## src/rtl/multicycle_ctrl_if.sv

```systemverilog
// Control/datapath bundle for the multicycle RV32I controller: instruction fields
// and ALU/memory status in, datapath strobes and mux selects out.
interface multicycle_ctrl_if;
  logic [6:0] opcode;
  logic [2:0] funct3;
  logic       funct7b5;
  logic       aluZero;
  logic       aluLt;
  logic       memReady;
  logic       pcWrite;
  logic       irWrite;
  logic       regWrite;
  logic       memRead;
  logic       memWrite;
  logic       aluSrcA;
  logic [1:0] aluSrcB;
  logic [3:0] aluOp;
  logic       pcSrc;
  logic [1:0] resultSel;
  logic [3:0] state;
  logic       illegal;

  modport master (
    input  opcode, funct3, funct7b5, aluZero, aluLt, memReady,
    output pcWrite, irWrite, regWrite, memRead, memWrite,
           aluSrcA, aluSrcB, aluOp, pcSrc, resultSel, state, illegal
  );

  modport slave (
    output opcode, funct3, funct7b5, aluZero, aluLt, memReady,
    input  pcWrite, irWrite, regWrite, memRead, memWrite,
           aluSrcA, aluSrcB, aluOp, pcSrc, resultSel, state, illegal
  );
endinterface

```

## src/rtl/multicycle_ctrl.sv

```systemverilog
// Main control FSM of the multicycle RV32I core (fetch/decode/execute/mem/writeback).
// Define MC_CTRL_TRAP_EN to lock illegal opcodes in a TRAP state until reset.
module multicycle_ctrl (
  input  logic             clk,
  input  logic             rst_n,
  multicycle_ctrl_if.master bus
);

  typedef enum logic [3:0] {
    FETCH  = 4'd0,  DECODE = 4'd1,  MEMADR = 4'd2,  MEMRD  = 4'd3,
    MEMWB  = 4'd4,  MEMWR  = 4'd5,  EXECR  = 4'd6,  EXECI  = 4'd7,
    ALUWB  = 4'd8,  BRANCH = 4'd9,  JAL    = 4'd10, JALR   = 4'd11,
    LUI    = 4'd12, TRAP   = 4'd15
  } stateT;

  localparam logic [6:0] OP_LOAD   = 7'b0000011;
  localparam logic [6:0] OP_STORE  = 7'b0100011;
  localparam logic [6:0] OP_REG    = 7'b0110011;
  localparam logic [6:0] OP_IMM    = 7'b0010011;
  localparam logic [6:0] OP_BRANCH = 7'b1100011;
  localparam logic [6:0] OP_JAL    = 7'b1101111;
  localparam logic [6:0] OP_JALR   = 7'b1100111;
  localparam logic [6:0] OP_LUI    = 7'b0110111;
  localparam logic [6:0] OP_AUIPC  = 7'b0010111;

  localparam logic [3:0] ALU_ADD   = 4'd0;
  localparam logic [3:0] ALU_SUB   = 4'd1;
  localparam logic [3:0] ALU_AND   = 4'd2;
  localparam logic [3:0] ALU_OR    = 4'd3;
  localparam logic [3:0] ALU_XOR   = 4'd4;
  localparam logic [3:0] ALU_SLT   = 4'd5;
  localparam logic [3:0] ALU_SLTU  = 4'd6;
  localparam logic [3:0] ALU_SLL   = 4'd7;
  localparam logic [3:0] ALU_SRL   = 4'd8;
  localparam logic [3:0] ALU_SRA   = 4'd9;
  localparam logic [3:0] ALU_PASSB = 4'd10;

  stateT st, stNext;
  logic  opLegal;

  // funct7b5 selects SUB only for register ops; shifts honour it in both forms
  function automatic logic [3:0] aluDecode(input logic [2:0] f3, input logic f7, input logic isReg);
    logic [3:0] op;
    case (f3)
      3'b000:  op = (isReg && f7) ? ALU_SUB : ALU_ADD;
      3'b001:  op = ALU_SLL;
      3'b010:  op = ALU_SLT;
      3'b011:  op = ALU_SLTU;
      3'b100:  op = ALU_XOR;
      3'b101:  op = f7 ? ALU_SRA : ALU_SRL;
      3'b110:  op = ALU_OR;
      default: op = ALU_AND;
    endcase
    return op;
  endfunction

  always_comb begin
    opLegal = 1'b0;
    case (bus.opcode)
      OP_LOAD, OP_STORE, OP_REG, OP_IMM, OP_BRANCH,
      OP_JAL, OP_JALR, OP_LUI, OP_AUIPC: opLegal = 1'b1;
      default:                           opLegal = 1'b0;
    endcase
  end

  always_ff @(posedge clk) begin
    if (!rst_n) st <= FETCH;
    else        st <= stNext;
  end

  always_comb begin
    stNext = st;
    case (st)
      FETCH:  stNext = bus.memReady ? DECODE : FETCH;
      DECODE: begin
        case (bus.opcode)
          OP_LOAD, OP_STORE: stNext = MEMADR;
          OP_REG:            stNext = EXECR;
          OP_IMM:            stNext = EXECI;
          OP_BRANCH:         stNext = BRANCH;
          OP_JAL:            stNext = JAL;
          OP_JALR:           stNext = JALR;
          OP_LUI, OP_AUIPC:  stNext = LUI;
`ifdef MC_CTRL_TRAP_EN
          default:           stNext = TRAP;
`else
          default:           stNext = FETCH;
`endif
        endcase
      end
      MEMADR: stNext = (bus.opcode == OP_STORE) ? MEMWR : MEMRD;
      MEMRD:  stNext = bus.memReady ? MEMWB : MEMRD;
      MEMWR:  stNext = bus.memReady ? FETCH : MEMWR;
      EXECR, EXECI, LUI: stNext = ALUWB;
`ifdef MC_CTRL_TRAP_EN
      TRAP:   stNext = TRAP;
`else
      TRAP:   stNext = FETCH;
`endif
      default: stNext = FETCH;
    endcase
  end

  // Outputs are held at zero while reset is asserted so nothing fires mid-abandon
  always_comb begin
    bus.pcWrite   = 1'b0;
    bus.irWrite   = 1'b0;
    bus.regWrite  = 1'b0;
    bus.memRead   = 1'b0;
    bus.memWrite  = 1'b0;
    bus.aluSrcA   = 1'b0;
    bus.aluSrcB   = 2'b00;
    bus.aluOp     = ALU_ADD;
    bus.pcSrc     = 1'b0;
    bus.resultSel = 2'b00;
    bus.illegal   = 1'b0;
    if (rst_n) begin
      case (st)
        FETCH: begin
          bus.memRead = 1'b1;
          bus.aluSrcA = 1'b1;
          bus.aluSrcB = 2'b01;
          bus.irWrite = bus.memReady;
          bus.pcWrite = bus.memReady;
        end
        DECODE: begin
          bus.aluSrcA = 1'b1;
          bus.aluSrcB = 2'b10;
`ifndef MC_CTRL_TRAP_EN
          bus.illegal = !opLegal;
`endif
        end
        MEMADR: bus.aluSrcB = 2'b10;
        MEMRD:  bus.memRead = 1'b1;
        MEMWB: begin
          bus.regWrite  = 1'b1;
          bus.resultSel = 2'b01;
        end
        MEMWR:  bus.memWrite = 1'b1;
        EXECR:  bus.aluOp = aluDecode(bus.funct3, bus.funct7b5, 1'b1);
        EXECI: begin
          bus.aluSrcB = 2'b10;
          bus.aluOp   = aluDecode(bus.funct3, bus.funct7b5, 1'b0);
        end
        ALUWB:  bus.regWrite = 1'b1;
        BRANCH: begin
          // funct3[2] picks compare vs equality, funct3[1] unsigned, funct3[0] inverts
          if (!bus.funct3[2])     bus.aluOp = ALU_SUB;
          else if (!bus.funct3[1]) bus.aluOp = ALU_SLT;
          else                     bus.aluOp = ALU_SLTU;
          bus.pcWrite = bus.funct3[2] ? (bus.aluLt ^ bus.funct3[0])
                                      : (bus.aluZero ^ bus.funct3[0]);
          bus.pcSrc   = 1'b1;
        end
        JAL: begin
          bus.pcWrite   = 1'b1;
          bus.pcSrc     = 1'b1;
          bus.regWrite  = 1'b1;
          bus.resultSel = 2'b10;
        end
        JALR: begin
          bus.aluSrcB   = 2'b10;
          bus.pcWrite   = 1'b1;
          bus.regWrite  = 1'b1;
          bus.resultSel = 2'b10;
        end
        LUI: begin
          bus.aluSrcB = 2'b10;
          if (bus.opcode == OP_AUIPC) bus.aluSrcA = 1'b1;
          else                        bus.aluOp   = ALU_PASSB;
        end
`ifdef MC_CTRL_TRAP_EN
        TRAP:   bus.illegal = 1'b1;
`endif
        default: ;
      endcase
    end
  end

  assign bus.state = st;

endmodule

```

## src/flat_wrapper.sv

```systemverilog
// flat-port wrapper written by rule: the top's interface ports become plain ports
module multicycle_ctrl_flat 
  (clk, rst_n, bus_opcode, bus_funct3, bus_funct7b5, bus_aluZero, bus_aluLt, bus_memReady, bus_pcWrite, bus_irWrite, bus_regWrite, bus_memRead, bus_memWrite, bus_aluSrcA, bus_aluSrcB, bus_aluOp, bus_pcSrc, bus_resultSel, bus_state, bus_illegal);
  multicycle_ctrl_if bus_i ();
  input  logic clk;
  input  logic rst_n;
  input wire logic [$bits(bus_i.opcode)-1:0] bus_opcode;
  input wire logic [$bits(bus_i.funct3)-1:0] bus_funct3;
  input wire logic [$bits(bus_i.funct7b5)-1:0] bus_funct7b5;
  input wire logic [$bits(bus_i.aluZero)-1:0] bus_aluZero;
  input wire logic [$bits(bus_i.aluLt)-1:0] bus_aluLt;
  input wire logic [$bits(bus_i.memReady)-1:0] bus_memReady;
  output wire logic [$bits(bus_i.pcWrite)-1:0] bus_pcWrite;
  output wire logic [$bits(bus_i.irWrite)-1:0] bus_irWrite;
  output wire logic [$bits(bus_i.regWrite)-1:0] bus_regWrite;
  output wire logic [$bits(bus_i.memRead)-1:0] bus_memRead;
  output wire logic [$bits(bus_i.memWrite)-1:0] bus_memWrite;
  output wire logic [$bits(bus_i.aluSrcA)-1:0] bus_aluSrcA;
  output wire logic [$bits(bus_i.aluSrcB)-1:0] bus_aluSrcB;
  output wire logic [$bits(bus_i.aluOp)-1:0] bus_aluOp;
  output wire logic [$bits(bus_i.pcSrc)-1:0] bus_pcSrc;
  output wire logic [$bits(bus_i.resultSel)-1:0] bus_resultSel;
  output wire logic [$bits(bus_i.state)-1:0] bus_state;
  output wire logic [$bits(bus_i.illegal)-1:0] bus_illegal;
  assign bus_i.opcode = bus_opcode;
  assign bus_i.funct3 = bus_funct3;
  assign bus_i.funct7b5 = bus_funct7b5;
  assign bus_i.aluZero = bus_aluZero;
  assign bus_i.aluLt = bus_aluLt;
  assign bus_i.memReady = bus_memReady;
  assign bus_pcWrite = bus_i.pcWrite;
  assign bus_irWrite = bus_i.irWrite;
  assign bus_regWrite = bus_i.regWrite;
  assign bus_memRead = bus_i.memRead;
  assign bus_memWrite = bus_i.memWrite;
  assign bus_aluSrcA = bus_i.aluSrcA;
  assign bus_aluSrcB = bus_i.aluSrcB;
  assign bus_aluOp = bus_i.aluOp;
  assign bus_pcSrc = bus_i.pcSrc;
  assign bus_resultSel = bus_i.resultSel;
  assign bus_state = bus_i.state;
  assign bus_illegal = bus_i.illegal;
  multicycle_ctrl u_core (.clk(clk), .rst_n(rst_n), .bus(bus_i));
endmodule
```

## config.mk

```make
export PLATFORM = ihp-sg13g2
export DESIGN_NAME = multicycle_ctrl_flat
export DESIGN_NICKNAME = d
export VERILOG_FILES = /design/src/rtl/multicycle_ctrl_if.sv /design/src/rtl/multicycle_ctrl.sv /design/src/flat_wrapper.sv
export SDC_FILE = /design/constraint.sdc
export NUM_CORES = 1
export LEC_CHECK = 0
export BUFFER_PORTS_ARGS = -buffer_cell sg13g2_buf_4
export CAP_MARGIN = 30
export CORE_AREA = 20 20 83 86
export DETAILED_ROUTE_END_ITERATION = 10
export DIE_AREA = 0 0 103 106
export GPL_TIMING_DRIVEN = 1
export PLACE_DENSITY = 0.55
export SLEW_MARGIN = 15
export SYNTH_ARGS = -nofsm -noshare
export SYNTH_HDL_FRONTEND = slang
export SYNTH_SLANG_ARGS = --single-unit
```

## constraint.sdc

```tcl
create_clock -name clk -period 2.07 [get_ports clk]
set_clock_uncertainty 0.05 [all_clocks]
set_input_delay 0 -clock clk [delete_from_list [all_inputs] [get_ports clk]]
set_output_delay 0 -clock clk [all_outputs]
set_load 0.03 [all_outputs]
```

Word level (Yosys, flattened, before mapping)
Cells that the tools add are included.

Flip-flop bits (word level): 4. Input port bits: 16. Output and inout bits: 20. Logic and storage cells: 81.

Equal/unequal tests: 27. Mux-type cells: 38. Bitwise gates (word level): 2. Reductions and logical operators: 13.

Operators by type and width (count): 4-bit one-hot mux with 7 select lines (3); 4-bit one-hot mux with 6 select lines (1); 7-bit by 6-bit equality test with 1-bit output (second input constant) (3); 7-bit equality test (second input constant) (3); 4-bit equality test (second input constant) (5); 1-bit 2-to-1 mux (20); 4-bit by 3-bit equality test with 1-bit output (second input constant) (4); 4-bit one-hot mux with 4 select lines (1); 7-bit by 5-bit equality test with 1-bit output (second input constant) (2); 4-bit 2-to-1 mux (3); 2-bit OR reduction (6); 3-bit equality test (second input constant) (3); 3-bit 2-to-1 mux (3); 9-bit OR reduction (1); 4-bit by 2-bit equality test with 1-bit output (second input constant) (2); 2-bit one-hot mux with 2 select lines (2); 7-bit by 2-bit equality test with 1-bit output (second input constant) (1); 3-bit by 2-bit equality test with 1-bit output (second input constant) (2); 2-bit 2-to-1 mux (3); 5-bit OR reduction (1); 4-bit by 1-bit equality test with 1-bit output (second input constant) (1); 4-bit zero test (1); 4-bit OR reduction (1); 3-bit by 1-bit equality test with 1-bit output (second input constant) (1); 6 further kinds (7).

Longest topological paths before layout
Gate-level depths: netlist of run 1.

Depth in word-level cells: 6. Mapped depth: 5. Depth with buffers taken out: 4.

Worst setup path before layout of run 1
Ideal clock, no wire load.

Path kind: register to output. Start: register u_core.st[1] (netlist: u_core.bus.state[1]). End: output bus_aluOp[0]. Arrival: 1.124 ns. Required time: 2.020 ns. Setup slack: 0.896 ns. Cell stages (with the launch flop): 6. Path buffers: 1. Cell sequence: dfrbpq_1 -> buf_8 -> nand3b_1 -> nor4_2 -> o21ai_1 -> a221oi_1.

Word-level cells in the longest chain between the ends: 3. Elaborated cells between the ends (all ways): 6. Classes of those cells: eq/ne: 4; mux: 2.

Ends and longest elaborated chain: start, declared (RTL line multicycle_ctrl.sv:38) `stateT st, stNext;`; start signal, assigned (RTL line multicycle_ctrl.sv:68) `else st <= stNext;`; 4-bit equality test / 4-bit by 3-bit equality test with 1-bit output (equally long branches) (RTL line multicycle_ctrl.sv:118) `case (st)`; 4-bit one-hot mux with 4 select lines (*) (RTL line multicycle_ctrl.sv:118); 4-bit 2-to-1 mux (*) (RTL line multicycle_ctrl.sv:117) `if (rst_n) begin`; end, declared (RTL line flat_wrapper.sv:20) `output wire logic [$bits(bus_i.aluOp)-1:0] bus_aluOp;`.

Mark *: on every way between the ends. The rest lies on a longest branch, timed or not.

Final worst setup path of run 1
Start: register u_core.st[2] (netlist: u_core.bus.state[2]). End: output bus_aluOp[0].

Same word-level chain as after synthesis.

==> results of run 1 <==
worst reg2reg max path: stages (launching register included):
cell      delay (ps)
dfrbpq_1         220
buf_1            150
nor2_1           210
a21oi_1          110
nand3b_1         200
a21oi_1          130
Yosys cell counts, types with 3 or more instances:
cell type | count | area share
nand2_1 | 11 | 0.061
dfrbpq_1 | 4 | 0.15
nor3_1 | 7 | 0.048
nand4_1 | 3 | 0.025
nor2_1 | 13 | 0.072
o21ai_1 | 10 | 0.069
nand2b_1 | 6 | 0.041
a21oi_1 | 11 | 0.076
nor2b_1 | 11 | 0.076
inv_1 | 9 | 0.037
a221oi_1 | 3 | 0.033
nor4_1 | 4 | 0.033
nand3b_1 | 7 | 0.068
cells by family (layout without fill, tap and decap cells):
group / count (synthesis) / in the layout
AND/OR/NAND/NOR: 71 / 71
buffers and inverters: 14 / 53
XOR/XNOR: 2 / 2
other: 1 / 4
AO/OA/AOI/OAI: 27 / 27
flip-flops: 4 / 4
multiplexers: 2 / 2
stage by stage:
| stage | total power [uW] | utilization | instances |
|---|---|---|---|
| detailed placement | 188 | 0.485 | 160 |
| finish | 236 | 0.492 | 163 |
| global route | 249 | 0.492 | 163 |
| global placement | 189 | 0.485 | 160 |
| CTS | 236 | 0.492 | 163 |
| floorplan | 148 | - | 124 |
cell usage in the layout (no fill, tap or decap), drive strengths merged, types with 3 or more instances in the layout:
cell type  Yosys  routed
nand4          3       3
a221oi         3       3
nand2b         7       7
nand3b         7       7
a21oi         11      11
dfrbpq         4       4
inv            9       9
o21ai         10      10
nand2         11      11
tiehi          1       4
nor4           5       5
nor3           7       7
buf            5      44
nor2b         11      11
nor2          13      13
per-layer routing:
| metal | routed length (um) | GRT usage | up-vias |
|---|---|---|---|
| Metal1 | - | - | 508 |
| Metal2 | 1980 | 0.138 | 475 |
| Metal3 | 1850 | 0.0774 | 14 |
| Metal4 | 60 | 0 | 0 |
| Metal5 | 0 | 0 | - |
worst max-delay path by stage:
| stage | from | endpoint | slack, ps | cells past startpoint |
|---|---|---|---|---|
| after floorplan | u_core.bus.state[1] | bus_aluOp[0] | 900 | 5 |
| after global placement | u_core.bus.state[1] | bus_aluSrcB[1] | 860 | 7 |
| after detailed placement | u_core.bus.state[2] | bus_aluOp[0] | 820 | 6 |
| after CTS | u_core.bus.state[2] | bus_aluOp[0] | 670 | 6 |
| after global routing | u_core.bus.state[2] | bus_aluOp[0] | 550 | 6 |
| final | u_core.bus.state[2] | bus_aluOp[0] | 680 | 6 |
power by group through the flow:
stage | sequential, uW | combinational [uW] | clock (uW)
final | 107 | 80.2 | 48.2
after global routing | 108 | 87.5 | 53.5
after CTS | 107 | 80.1 | 48.7
after detailed placement | 108 | 79.7 | 0
after global placement | 108 | 80.1 | 0
after floorplan | 110 | 38.0 | 0
final cells by class:
cell class	instances	area, um2
tie cells	4	29.0
flip-flops and latches	4	196
inverters	9	49.0
fillers	261	1920
multi-input cells	102	1010
repair buffers	41	552
clock buffers	3	27.2
==> impl_summary.log, run 1 <==
[metrics] CTS-repair resized insts: 0
[metrics] endpoint of the lowest-slack register-to-register path: u_core.bus.state[3]
[metrics] Total Neg Setup Slack: 0 ps
[metrics] final period utilization: 0.673
[metrics] final critical delay including setup and external delays: 1390 ps
[metrics] kind of capture point of the worst setup path: primary output
[metrics] clock group share of total power: 0.204
[metrics] Internal Pwr Total: 173 uW
[metrics] endpoints failing setup: 0
[metrics] worst r2r src: u_core.bus.state[0]
[metrics] ant diodes: 0
[metrics] number of top-level pins: 36
[metrics] crit path DAT: 1340 ps
[metrics] Max Root-Sink Buffers: 2
[metrics] flop2flop setup slack: 870 ps
[metrics] Core Area: 3770 um2
[metrics] Starting DRT DRC Count: 76
[metrics] Sw Share: 0.268
[metrics] Leakage Power: 0.126 uW
[metrics] total number of yosys warnings: 1
[metrics] horizontal die dimension: 103 um
[metrics] maximum frequency from static timing analysis: 0.718 GHz
[metrics] depth of the worst register-to-register path: 5
[metrics] flops & latches, synth: 4
[metrics] net switching power figure: 63.2 uW
[metrics] finished layout cell area: 1860 um2
[metrics] clock network latency to the later pin of the worst-skew pair: 140 ps
[metrics] sequential fraction of the synthesis area: 0.149
[metrics] number of stages on the worst hold path: 3
[metrics] cell with the largest stage delay on the worst path: dfrbpq_1
[metrics] share of the synthesized netlist area taken by xor and xnor gates: 0.0221
[metrics] worst voltage drop across the vdd grid: 1.64 mV
[metrics] clock sinks: 4
[metrics] Post-Place Worst Slack: 824 ps
[metrics] Worst Path Required: 2020 ps
[metrics] DRC violations left: 0
[metrics] max-cap check violation count: 0
[metrics] clock root buffer: buf_2
[metrics] critical hold path startpoint: rst_n
[metrics] pwr/cell area: 127 nW/um2
[metrics] sequential group share of total power: 0.455
[metrics] fraction of final layout cells sized beyond drive strength 1: 0.245
[metrics] relative contribution of combinational cells to total power: 0.340
[metrics] post-detailed-routing wire length: 3.89 mm
[metrics] biggest cell delay along the critical path: 250 ps
[metrics] die area: 10900 um2
[metrics] synth unique cells: 27
[metrics] number of search-and-repair iterations in the first detailed-routing pass: 4
[metrics] peak fanout along the critical path: 8
[metrics] Avg Cell Area, Syn: 10.9 um2
[metrics] buffers added on ports: 35
[metrics] placed wire-length estimate after detailed placement: 3.21 mm
[metrics] pin slew with the least headroom to its limit: 267 ps
[metrics] combinational family with the most area after synthesis: simple AND/OR/NAND/NOR gates
[metrics] count of standard-cell rows: 16
[metrics] unrepaired setup endpoints after global routing: false
[metrics] Post-DP Area: 1830 um2
[metrics] number of nets still failing antenna checks after routing: 0
[metrics] number of hold buffers added after cts: 0
[metrics] outcome: complete, no violations
[metrics] first-pass GRT wire length: 6.24 mm
[metrics] crit-path cells: buf_1 > nand3b_1 > nor4_2 > o21ai_1 > a221oi_1 > buf_4
[metrics] Gate Count Post-Synth: 121
[metrics] total global routing track utilization: 0.0515
[metrics] commonest register cell after synthesis: dfrbpq_1
[metrics] number of global-route vias before repair: 1000
[metrics] total gr overflow: 0
[metrics] number of CTS-inserted buffers: 3
[metrics] worst slew margin relative to its limit: 0.894
[metrics] height of the die: 106 um
[metrics] post-synthesis mux area share: 0.0276
[metrics] number of max-fanout violations in the final report: 0
[metrics] clock-pin slew on the worst setup and hold paths: 30 ps
[metrics] hold violation total from the final report: 0
[metrics] largest net degree at the start of global routing: 9
[metrics] initial core utilization: 0.348
[metrics] worst-case hold slack: 60.2 ps
[metrics] post-route worst setup slack: 676 ps
[metrics] complex-gate fraction of the synthesized area: 0.204
[metrics] Vias: 997
[metrics] Critical Path Start Type: register
[metrics] max-slew violation count: 0
[metrics] number of buffers inserted to repair setup after CTS: 0
[metrics] kind of cell adding the most delay to the critical path: simple AND/OR/NAND/NOR gates
[metrics] wire per inst: 23.9 um
[metrics] clock tree from TritonCTS: done
[metrics] antenna violations before repair: 0
[metrics] number of levels in the clock H-tree: 1
[metrics] worst min-delay path category: in -> reg
[metrics] simple logic cell fraction of the synthesized area: 0.511
[metrics] WS Path Type: reg -> out
[metrics] area of the mapped netlist: 1310 um2
[metrics] DR vias/cell: 6.12
[metrics] sum of buffers and inverters on the critical path: 2
[metrics] number of flip-flops under the largest register name: 4
[metrics] Layout area overhead: 41.4%
[metrics] num tapcells: 0
[metrics] hold worst-path end: u_core.bus.state[2]
[metrics] routability congestion estimate: 0.550
[metrics] Net count, final: 181
No activity file was read; power rests on OpenSTA's default activity.
==> run 2: changes to the inputs <==
- ABC_AREA: not set -> 1
- PLACE_DENSITY: 0.55 -> 0.51
- clock period: 2.07 -> 1.4 ns (I/O delays scaled with it)
==> run 2 against run 1 <==
Effect of this change: synthesized area decreased by 9.4%; sequential cell count unchanged; worst hold slack about the same.
==> impl_summary.log, run 2 <==
[metrics] outcome: complete, no violations
[metrics] placed wire-length estimate after detailed placement: 3.06 mm
[metrics] initial core utilization: 0.315
[metrics] clock-pin slew on the worst setup and hold paths: 30 ps
[metrics] relative contribution of combinational cells to total power: 0.324
[metrics] ant diodes: 0
[metrics] sequential group share of total power: 0.471
[metrics] routability congestion estimate: 0.516
[metrics] Critical Path Start Type: register
[metrics] worst min-delay path category: in -> reg
[metrics] count of cell instances traversed by the critical path: 6
[metrics] number of flip-flops under the largest register name: 4
[metrics] clock sinks: 4
[metrics] num tapcells: 0
[metrics] register area: 196 um2
[metrics] net switching power figure: 88.7 uW
[metrics] Sw Share: 0.262
[metrics] hold violation total from the final report: 0
[metrics] most instantiated library cell after synthesis: nand2_1
[metrics] Avg Cell Area, Syn: 9.68 um2
[metrics] Net count, final: 182
[metrics] total global routing track utilization: 0.0445
[metrics] worst voltage drop across the vdd grid: 2.82 mV
[metrics] first-pass GRT wire length: 5.45 mm
[metrics] most frequent cells in the layout: 35 x buf_4, 27 x nand2_1, 18 x nor2_1
[metrics] max-slew violation count: 0
[metrics] Total Neg Setup Slack: 0 ps
[metrics] Gate Count Post-Synth: 123
[metrics] kind of capture point of the worst setup path: primary output
[metrics] die area: 10900 um2
[metrics] fraction of synthesized cell area taken by the top area cell type: 0.165
[metrics] height of the die: 106 um
[metrics] number of top-level pins: 36
[metrics] Max Root-Sink Buffers: 2
[metrics] clock network latency to the later pin of the worst-skew pair: 130 ps
[metrics] max-cap check violation count: 0
[metrics] unrepaired setup endpoints after global routing: false
[metrics] Final Non-Filler Cells: 164
[metrics] Vias: 884
[metrics] DP Cell Count: 161
[metrics] number of buffers inserted to repair setup after CTS: 0
[metrics] horizontal die dimension: 103 um
[metrics] antenna violations before repair: 0
[metrics] worst slew margin relative to its limit: 0.924
[metrics] final critical delay including setup and external delays: 1170 ps
[metrics] flops & latches, synth: 4
[metrics] most used standard cells in the synthesized netlist: 27 x nand2_1, 18 x nor2_1, 15 x inv_1, 10 x a21oi_1, 9 x nand3_1
[metrics] kind of cell adding the most delay to the critical path: simple AND/OR/NAND/NOR gates
[metrics] worst-case hold slack: 59.9 ps
[metrics] fill count: 263
[metrics] WS Path Type: reg -> out
[metrics] Worst Path Required: 1350 ps
[metrics] peak fanout along the critical path: 8
[metrics] clock root buffer: buf_2
[metrics] number of levels in the clock H-tree: 1
[metrics] Leakage Power: 0.133 uW
[metrics] Multi-input gate area: 884 um2
[metrics] cell with the largest stage delay on the worst path: dfrbpq_1
[metrics] buffers added on ports: 35
[metrics] endpoints failing setup: 0
[metrics] number of CTS-inserted buffers: 3
[metrics] largest net degree at the start of global routing: 9
[metrics] number of max-fanout violations in the final report: 0
[metrics] total gr overflow: 0
[metrics] worst setup path endpoint: bus_aluOp[1]
[metrics] Layout area overhead: 47.0%
[metrics] clock tree from TritonCTS: done
[metrics] number of hold buffers added after cts: 0
[metrics] final period utilization: 0.835
[metrics] CTS-repair resized insts: 0
[metrics] sequential fraction of the synthesis area: 0.165
[metrics] synth unique cells: 24
[metrics] number of nets still failing antenna checks after routing: 0
[metrics] depth of the worst register-to-register path: 6
[metrics] clock group share of total power: 0.204
[metrics] commonest register cell after synthesis: dfrbpq_1
[metrics] Internal Pwr Total: 250 uW
[metrics] DRC violations left: 0
[metrics] fraction of final layout cells sized beyond drive strength 1: 0.305
[metrics] Core Area: 3770 um2
[metrics] crit path DAT: 1120 ps
[metrics] biggest cell delay along the critical path: 250 ps
[metrics] flop2flop setup slack: 420 ps
[metrics] pwr/cell area: 194 nW/um2
[metrics] maximum frequency from static timing analysis: 0.856 GHz
[metrics] crit-path cells: nor2_2 > nand2_1 > nor2_1 > o21ai_1 > a21oi_1 > buf_4
[metrics] startpoint of the most critical setup path: u_core.bus.state[1]
[metrics] cell type contributing the most total cell area after synthesis: dfrbpq_1
[metrics] total number of yosys warnings: 1
[metrics] leading cell type in the layout, fill and taps excluded: buf_4
[metrics] post-detailed-routing wire length: 3.40 mm
[metrics] Starting DRT DRC Count: 33
[metrics] count of standard-cell rows: 16
[metrics] DR vias/cell: 5.39
[metrics] wire per inst: 20.7 um
[metrics] pin slew with the least headroom to its limit: 191 ps
[metrics] area of the mapped netlist: 1190 um2
[metrics] endpoint of the lowest-slack register-to-register path: u_core.bus.state[0]
[metrics] number of global-route vias before repair: 922
[metrics] top area cells in the synthesized netlist: dfrbpq_1 16%, nand2_1 16%, nor2_1 11%, a21oi_1 7.6%, inv_1 6.9%
[metrics] sum of buffers and inverters on the critical path: 1
[metrics] number of search-and-repair iterations in the first detailed-routing pass: 4
[metrics] worst r2r src: u_core.bus.state[1]
run 2: worst min path at each step:
stage | startpoint | end | slack, ps | cells after the start
final | rst_n | u_core.bus.state[3] | 60 | 3
after global routing | rst_n | u_core.bus.state[2] | 70 | 3
after CTS | rst_n | u_core.bus.state[3] | 60 | 3
after detailed placement | rst_n | u_core.bus.state[3] | 200 | 3
after global placement | rst_n | u_core.bus.state[3] | 190 | 3
after floorplan | rst_n | u_core.bus.state[0] | 80 | 2
run 2: power groups by stage:
stage	combinational, uW	sequential, uW	clock, uW
floorplan	52.2	163	0
global placement	110	161	0
detailed placement	111	161	0
CTS	111	160	71.2
global route	121	160	78.5
finish	110	160	69.1
run 2: layer usage:
metal	track usage	wire length, um	vias to the layer above
Metal1	-	-	476
Metal2	0.109	1730	386
Metal3	0.0741	1600	22
Metal4	0	74	0
Metal5	0	0	-
run 2: area by class of cell:
| type | count | share of cell area |
|---|---|---|
| inverter | 17 | 0.0550 |
| sequential | 4 | 0.112 |
| timing repair buffer | 36 | 0.296 |
| multi-input combinational | 100 | 0.505 |
| tie | 4 | 0.0166 |
| clock buffer | 3 | 0.0156 |
run 2: cells by family (layout without fill, tap and decap cells):
kind of cell,count (synthesis),count (layout),share of synthesized area
compound gates,18,18,0.143
xor+xnor,1,1,0.0122
buf+inv,18,56,0.0869
flops,4,4,0.165
other cells,1,4,0.00610
simple gates,81,81,0.587
run 2: tightest hold or removal path, stage by stage:
cell	delay, ps
buf_4	70
nand3_1	90
a21oi_1	50
run 2: stage by stage:
step	power (uW)	cell area, um2	setup WS [ps]	utilization
after floorplan	215	1210	341	-
after global placement	272	1720	372	0.456
after detailed placement	272	1720	382	0.456
after CTS	342	1750	226	0.463
after global routing	359	1750	134	0.463
final	339	1750	232	0.463
